$ cat src/rtl/shift_sequencer.sv
// Multi-cycle WIDTH-bit shifter built around one 4-bit arithmetic_shifter, one nibble per cycle.
// Optional feature macro: SHIFT_SEQ_ROTATE_EN (op_rot selects a rotate instead of a fill shift).

module arithmetic_shifter (
   input  logic [3:0] a,
   input  logic [3:0] b,
   output logic [3:0] x,
   output logic [3:0] y
);
   logic [1:0] s;
   logic [2:0] inv;
   logic [3:0] lo_mask;
   logic [3:0] hi_mask;

   // b[2:1] = amount, b[0] = right, b[3] = fill vacated bits with ones; y = bits shifted out
   always_comb begin
      s       = b[2:1];
      inv     = 3'd4 - {1'b0, s};
      lo_mask = 4'b1111 >> inv;
      hi_mask = 4'b1111 << inv;
      if (b[0]) begin
         x = (a >> s) | (b[3] ? hi_mask : 4'b0000);
         y = a << inv;
      end else begin
         x = (a << s) | (b[3] ? lo_mask : 4'b0000);
         y = a >> inv;
      end
   end
endmodule

module shift_sequencer #(
   parameter  int unsigned WIDTH = 16,
   localparam int unsigned AMT_W = $clog2(WIDTH)
) (
   input  logic             clk,
   input  logic             rst,
   input  logic             start_valid,
   output logic             start_ready,
   input  logic [WIDTH-1:0] op_data,
   input  logic [AMT_W-1:0] op_amt,
   input  logic             op_dir,
   input  logic             op_fill,
   input  logic             op_rot,
   output logic             res_valid,
   input  logic             res_ready,
   output logic [WIDTH-1:0] res_data,
   output logic             busy
);
   localparam int unsigned N     = WIDTH / 4;
   localparam int unsigned IDX_W = (N > 1) ? $clog2(N) : 1;

   typedef enum logic [1:0] {IDLE, SHIFT, DONE} state_t;

   state_t           state;
   logic [WIDTH-1:0] work;
   logic [3:0]       carry;
   logic [AMT_W-1:0] remaining;
   logic [IDX_W-1:0] idx;
   logic             dir;
   logic             fill;

   logic [1:0]       s;
   logic [3:0]       lo_mask;
   logic [3:0]       hi_mask;
   logic [IDX_W-1:0] nib_sel;
   logic [3:0]       cur_nib;
   logic [3:0]       sh_b;
   logic [3:0]       sh_x;
   logic [3:0]       sh_y;
   logic [3:0]       fill_carry;
   logic [3:0]       edge_carry;
   logic [3:0]       carry_in;
   logic [3:0]       vac;
   logic [3:0]       new_nib;
   logic [WIDTH-1:0] work_upd;
   logic             last_nib;
   logic             last_pass;

`ifdef SHIFT_SEQ_ROTATE_EN
   logic       rot;
   logic [3:0] far_nib;
   logic [3:0] rot_carry;
`else
   logic       rot_unused;
   assign rot_unused = op_rot;
`endif

   // Pass amount, masks and the nibble being processed this cycle
   always_comb begin
      s       = (remaining >= AMT_W'(3)) ? 2'd3 : remaining[1:0];
      lo_mask = 4'b1111 >> (3'd4 - {1'b0, s});
      hi_mask = 4'b1111 << (3'd4 - {1'b0, s});
      nib_sel = dir ? (IDX_W'(N - 1) - idx) : idx;
      cur_nib = work[{nib_sel, 2'b00} +: 4];
      sh_b    = {1'b0, s, dir};
   end

   arithmetic_shifter u_shifter (
      .a (cur_nib),
      .b (sh_b),
      .x (sh_x),
      .y (sh_y)
   );

   // Merge carry into the shifted nibble; the first nibble of a pass takes the edge carry
   always_comb begin
      fill_carry = fill ? (dir ? hi_mask : lo_mask) : 4'b0000;
`ifdef SHIFT_SEQ_ROTATE_EN
      far_nib    = dir ? work[3:0] : work[WIDTH-1 -: 4];
      rot_carry  = dir ? (far_nib << (3'd4 - {1'b0, s})) : (far_nib >> (3'd4 - {1'b0, s}));
      edge_carry = rot ? rot_carry : fill_carry;
`else
      edge_carry = fill_carry;
`endif
      carry_in  = (idx == '0) ? edge_carry : carry;
      vac       = dir ? hi_mask : lo_mask;
      new_nib   = (sh_x & ~vac) | carry_in;
      work_upd  = work;
      work_upd[{nib_sel, 2'b00} +: 4] = new_nib;
      last_nib  = (idx == IDX_W'(N - 1));
      last_pass = (remaining <= AMT_W'(3));
   end

   always_ff @(posedge clk) begin
      if (rst) begin
         state       <= IDLE;
         start_ready <= 1'b1;
         res_valid   <= 1'b0;
         busy        <= 1'b0;
         res_data    <= '0;
         work        <= '0;
         carry       <= '0;
         remaining   <= '0;
         idx         <= '0;
         dir         <= 1'b0;
         fill        <= 1'b0;
`ifdef SHIFT_SEQ_ROTATE_EN
         rot         <= 1'b0;
`endif
      end else begin
         case (state)
            IDLE: begin
               if (start_valid) begin
                  work        <= op_data;
                  dir         <= op_dir;
                  fill        <= op_fill;
`ifdef SHIFT_SEQ_ROTATE_EN
                  rot         <= op_rot;
`endif
                  remaining   <= op_amt;
                  idx         <= '0;
                  carry       <= '0;
                  start_ready <= 1'b0;
                  busy        <= 1'b1;
                  if (op_amt == '0) begin
                     res_data  <= op_data;
                     res_valid <= 1'b1;
                     state     <= DONE;
                  end else begin
                     state     <= SHIFT;
                  end
               end
            end
            SHIFT: begin
               work  <= work_upd;
               carry <= sh_y;
               if (last_nib) begin
                  idx       <= '0;
                  remaining <= remaining - AMT_W'(s);
                  if (last_pass) begin
                     res_data  <= work_upd;
                     res_valid <= 1'b1;
                     state     <= DONE;
                  end
               end else begin
                  idx <= idx + IDX_W'(1);
               end
            end
            DONE: begin
               if (res_ready) begin
                  res_valid   <= 1'b0;
                  busy        <= 1'b0;
                  start_ready <= 1'b1;
                  state       <= IDLE;
               end
            end
            default: begin
               state       <= IDLE;
               start_ready <= 1'b1;
               res_valid   <= 1'b0;
               busy        <= 1'b0;
            end
         endcase
      end
   end
endmodule

$ cat config.mk
export PLATFORM = asap7
export DESIGN_NAME = shift_sequencer
export DESIGN_NICKNAME = d
export VERILOG_FILES = /design/src/rtl/shift_sequencer.sv
export SDC_FILE = /design/constraint.sdc
export NUM_CORES = 1
export LEC_CHECK = 0
export ABC_AREA = 1
export BUFFER_PORTS_ARGS = -buffer_cell BUFx2_ASAP7_75t_R
export CAP_MARGIN = 10
export CORE_UTILIZATION = 59
export CORNER = WC
export DETAILED_ROUTE_END_ITERATION = 16
export PLACE_DENSITY = 0.88
export SYNTH_ARGS = -nofsm -noshare
export SYNTH_HDL_FRONTEND = slang
export SYNTH_SLANG_ARGS = --single-unit
$ cat constraint.sdc
# times in ps, capacitances in fF
create_clock -name clk -period 580 [get_ports clk]
set_clock_uncertainty 20 [all_clocks]
set_input_delay 145 -clock clk [delete_from_list [all_inputs] [get_ports clk]]
set_output_delay 145 -clock clk [all_outputs]
set_load 0.5 [all_outputs]
==> results of run 1 <==
## final timing paths
check,startpoint,to,slack [ps]
max,dir,res_data[6],35
min,op_fill,fill,67
max reg2reg,dir,res_data[6],35
min reg2reg,work[5],work[5],76
## cells by family (layout without fill, tap and decap cells)
family                 count (synthesis)  in the layout  share of synthesized area (%)
AO/OA/AOI/OAI                        176            176                          37.92
AND/OR/NAND/NOR                      100            100                          21.83
buffers and inverters                 82            118                          10.11
flip-flops                            49             49                          29.15
XOR/XNOR                               3              3                         0.9816
## layout make-up
cell class | instances | area share [%]
clock buffer | 8 | 1.586
multi-input combinational | 279 | 55.85
sequential | 49 | 26.81
timing repair buffer | 52 | 7.139
tap | 66 | 3.611
inverter | 58 | 5.005
## critical path, delay by kind of cell, from the launching register on
family,cells,cell delay [ps]
simple gates,3,105
xor+xnor,1,97
compound gates,5,168
flops,1,127
## metal layers
metal	vias to the layer above	wire length, um
M5	0	27
M6	0	0
M2	1856	307
M4	37	95
M7	-	0
M1	1432	-
M3	224	464
## flip-flops by register name, indices dropped and copies added (netlist names)
| signal | count |
|---|---|
| remaining | 4 |
| fill | 1 |
| dir | 1 |
| state | 2 |
| start_ready | 1 |
| carry | 4 |
| busy | 1 |
| res_valid | 1 |
| res_data | 16 |
| idx | 2 |
| work | 16 |
## power breakdown
part	internal [mW]	switching, mW
clock	0.0196	0.0238
sequential	0.103	0.0103
combinational	0.0668	0.102
## cell usage in the layout, fill, tap and decap left out, drive strengths merged
cell type  synthesis  layout
OAI21             19      19
INV               58      58
OR3                3       3
NAND2             21      21
OR4                1       1
AOI211             1       1
AND2              25      25
XNOR2              1       1
NOR2              20      20
BUF               24      60
OA211              4       4
NOR3               2       2
AO32               1       1
DFFHQN            49      49
OA21              27      27
OR2                3       3
AND3               8       8
AOI21             69      69
XOR2               2       2
AO21              55      55
NAND3             17      17
## cell usage after synthesis, drive strengths merged
| master | n | area [um^2] |
|---|---|---|
| AND3 | 8 | 0.7290 |
| INV | 58 | 2.668 |
| OR3 | 3 | 0.2624 |
| AOI21 | 69 | 8.048 |
| OA21 | 27 | 2.756 |
| NAND2 | 21 | 2.012 |
| AOI211 | 1 | 0.1750 |
| NOR2 | 20 | 1.983 |
| OR4 | 1 | 0.1021 |
| OA211 | 4 | 0.4666 |
| NAND3 | 17 | 2.726 |
| DFFHQN | 49 | 14.29 |
| AO32 | 1 | 0.1166 |
| OAI21 | 19 | 2.216 |
| XNOR2 | 1 | 0.1604 |
| AO21 | 55 | 4.811 |
| XOR2 | 2 | 0.3208 |
| AND2 | 25 | 2.304 |
| NOR3 | 2 | 0.3208 |
| OR2 | 3 | 0.2624 |
| BUF | 24 | 2.289 |
## stage by stage
| step | instance area [um^2] | hold WS (ps) |
|---|---|---|
| floorplan | 49.02 | 73.69 |
| global placement | 52.46 | 75.80 |
| detailed placement | 52.46 | 77.76 |
| CTS | 53.30 | 63.57 |
| global route | 53.30 | 58.94 |
| finish | 53.30 | 66.79 |
==> impl_metrics.tcl, run 1 <==
set metrics [dict create \
    status "complete, no violations" \
    clockBufferDepth 2 \
    antennaDiodeCount 0 \
    cts_tree "built" \
    crit_arrival_ps 586 \
    final_core_util_pct 65.95 \
    worstPathMaxFanout 10 \
    synth_warnings 1 \
    max_slew_margin_pct 30.57 \
    final.setup.tns_ps 0 \
    max_stage_delay_ps 127 \
    ant_nets 0 \
    slowest_stage "DFFHQNx1" \
    routed_wl_um 893 \
    multi_input_comb_area_um2 29.77 \
    htreeDepth 2 \
    ios 46 \
    timing.final.crit_share_pct 93.91 \
    synth_seq_cells 49 \
    rows 33 \
    clock_latency_ps 85 \
    synthesis.instances 410 \
    worstPathCellList "XOR2x2 -> NAND2x1 -> AOI21x1 -> OAI21x1 -> NAND2x1 -> AOI21x1 -> NAND3x1 -> AOI21x1 -> AOI21x1" \
    finalHoldViolCount 0 \
    worstMarginPinSlew_ps 222.2 \
    fmaxAchievable_ghz 1.836 \
    ff_latch_area_um2 14.29 \
    gp_congestion 0.5854 \
    setup_viol 0 \
    irDropWorstVdd_mv 2.248 \
    ctsHoldBuffers 0 \
    drv_slew 0 \
    yosysUniqueCellTypes 32 \
    core_um2 80.83 \
    fin_nets 472 \
    grt_overflow 0 \
    drive_above_1_share_pct 30.49 \
    ys_seq_area_share_pct 29.15 \
    dp_slack_ps 54.15 \
    use_m2_pct 19.90 \
    m3_usage_pct 20.07 \
    cp-start-kind "flop" \
    crit_path_end_kind "flop" \
    critPathKind "reg -> reg" \
    place_inst 504 \
    areaGrowthSynthToFinish_pct 8.745 \
    fillers 434 \
    rsz0062_at_grt "false" \
    critPathRequiredTime_ps 621 \
    vias_per_cell 6.932 \
    clkTransAtPathRegs_ps 64 \
    die_area_um2 123.5 \
    grt_pass1_wl_um 1521 \
    hpwl_um 696.5 \
    die_w_um 11.11 \
    maxCapViolCount 0 \
    postCtsSetupRepairBufs 0 \
    syn_area_um2 49.02 \
    min_path_cells 2 \
    synth_nets 437 \
    cts_buffers 5 \
    initial_core_util_pct 60.64 \
    fin_ws_ps 35.35 \
    ctsRootBufferMaster "BUFx2" \
    fin_crit_ps 544.7 \
    grt_usage_pct 9.357 \
    cts_resized 0 \
    finalPower_mw 0.3264 \
    fin_cells 512 \
    clkSinkCount 49 \
    routed-via-count 3549 \
    avgSynthCellArea_um2 0.1196 \
    drtIter0Drc 68 \
    grt_max_degree 38 \
    first_pass_iters 3 \
    avgRoutedWirePerCell_um 1.744 \
    reg2reg_depth 9 \
    use_m4_pct 2.645 \
    first_global_vias 3462 \
    drc 0 \
    die_height_um 11.11 \
    cp_common_cell "AOI21x1" \
    power_density_nw_per_um2 6124 \
    p_leak_nw 608.1 \
    worst_hold_path_type "in -> reg" \
    port_buffers 44 \
    grt.busiest_layer "M3" \
]
No activity file was read; power rests on OpenSTA's default activity.
==> run 2: changes to the inputs <==
--- a/config.mk
+++ b/config.mk
@@ -7,10 +7,10 @@
 export LEC_CHECK = 0
 export ABC_AREA = 1
 export BUFFER_PORTS_ARGS = -buffer_cell BUFx2_ASAP7_75t_R
-export CAP_MARGIN = 10
 export CORE_UTILIZATION = 59
 export CORNER = WC
 export DETAILED_ROUTE_END_ITERATION = 16
+export GPL_TIMING_DRIVEN = 0
 export PLACE_DENSITY = 0.88
 export SYNTH_ARGS = -nofsm -noshare
 export SYNTH_HDL_FRONTEND = slang
==> run 2 against run 1 <==
  * Via count increased by 2.6%
  * First-iteration DRC count increased by 8.8%
  * Critical path depth increased by 1
  * Clock power increased by 32%
  * Critical endpoint is now res_data[10]
  * Largest cell class unchanged
==> impl_metrics.tcl, run 2 (synthesis results as in run 1) <==
set metrics [dict create \
    worstPathMaxFanout 10 \
    grt_max_degree 16 \
    avgRoutedWirePerCell_um 1.765 \
    first_pass_iters 3 \
    critPathKind "reg -> reg" \
    worstPathCellList "INVx1 -> NOR2x1 -> INVx1 -> AO21x1 -> AND3x1 -> BUFx3 -> INVx2 -> BUFx2 -> AO21x1 -> AOI21x1" \
    rsz0062_at_grt "false" \
    antennaDiodeCount 0 \
    critPathRequiredTime_ps 625 \
    clock_latency_ps 88 \
    fin_crit_ps 548.2 \
    first_global_vias 3474 \
    dp_slack_ps 7.030 \
    grt_overflow 0 \
    final_core_util_pct 68.49 \
    mostFrequentLayoutCells "69 x AOI21x1, 67 x BUFx2, 55 x AO21x1, 53 x INVx1, 49 x DFFHQNx1" \
    timing.final.crit_share_pct 94.51 \
    p_leak_nw 651.4 \
    postCtsSetupRepairBufs 0 \
    port_buffers 44 \
    routed-via-count 3640 \
    irDropWorstVdd_mv 2.367 \
    min_from "op_fill" \
    areaGrowthSynthToFinish_pct 12.94 \
    worstMarginPinSlew_ps 125.2 \
    place_area_um2 54.15 \
    ant_nets 0 \
    biggestRegsByFlops "res_data x16, work x16" \
    hpwl_um 736.1 \
    grt_usage_pct 9.659 \
    crit_start "state[1]" \
    worst_hold_path_type "in -> reg" \
    grt_pass1_wl_um 1570 \
    die_w_um 11.11 \
    cts_resized 0 \
    die_height_um 11.11 \
    drc 0 \
    clkTransAtPathRegs_ps 70 \
    design_area_um2 55.36 \
    place_inst 520 \
    status "complete, no violations" \
    finalHoldViolCount 0 \
    ctsHoldBuffers 0 \
    reg2reg_from "state[1]" \
    cts_tree "built" \
    power_density_nw_per_um2 6312 \
    fmaxAchievable_ghz 1.824 \
    vias_per_cell 6.894 \
    final_common_cell "AOI21x1" \
    maxCapViolCount 0 \
    crit_arrival_ps 593 \
    initial_core_util_pct 60.64 \
    gp_congestion 0.5864 \
    ctsRootBufferMaster "BUFx2" \
    routed_wl_um 932 \
    finalPower_mw 0.3494 \
    ios 46 \
    core_um2 80.83 \
    crit_path_end_kind "flop" \
    rows 33 \
    clkSinkCount 49 \
    cts_buffers 5 \
    clockBufferDepth 2 \
    hold_slack_ps 61.66 \
    die_area_um2 123.5 \
    fin_ws_ps 31.83 \
    drv_slew 0 \
    drtIter0Drc 74 \
    htreeDepth 2 \
    max_stage_delay_ps 110 \
    fin_nets 488 \
    cp-start-kind "flop" \
    drive_above_1_share_pct 32.90 \
    max_slew_margin_pct 60.89 \
    fin_cells 528 \
    slowest_stage "DFFHQNx1" \
    final.setup.tns_ps 0 \
    setup_viol 0 \
]
==> run 2: cell types whose count changed in the layout (fill, tap and decap cells not counted), sizes merged <==
cell	previous run	this run
BUF	60	76
==> run 2: path summary, 6_finish.rpt <==
kind                                endpoint  slack (ps)  cells past startpoint
worst max-delay path            res_data[10]          32                     10
worst min-delay path                    fill          62                      2
worst max register to register  res_data[10]          32                     10
worst min register to register       work[0]          76                      2
==> run 2: critical path: cells and delay by family (launching register included) <==
family / cells / cell delay, ps
buf+inv: 5 / 214
compound gates: 3 / 111
simple gates: 2 / 67
flops: 1 / 110
==> run 2: layout make-up <==
type | instances | area [um^2]
sequential | 49 | 14.29
timing repair buffer | 44 | 3.208
tap | 66 | 1.925
fill | 413 | 25.47
clock buffer | 8 | 1.210
multi-input combinational | 279 | 29.77
buffer | 24 | 2.289
inverter | 58 | 2.668
==> run 2: routing by layer <==
layer | global-route usage (%) | routed length [um] | up-vias | part of all wire (%)
M1 | - | - | 1464 | -
M2 | 21.63 | 343 | 1912 | 37
M3 | 20.04 | 461 | 224 | 49
M4 | 2.221 | 92 | 40 | 9.9
M5 | 2.815 | 34 | 0 | 3.6
M6 | 0 | 0 | 0 | 0
M7 | 0 | 0 | - | 0
==> run 2: power by group <==
part	switching, mW	internal, mW
clock	0.0256	0.0319
sequential	0.00874	0.103
combinational	0.106	0.0731
total	0.140	0.208
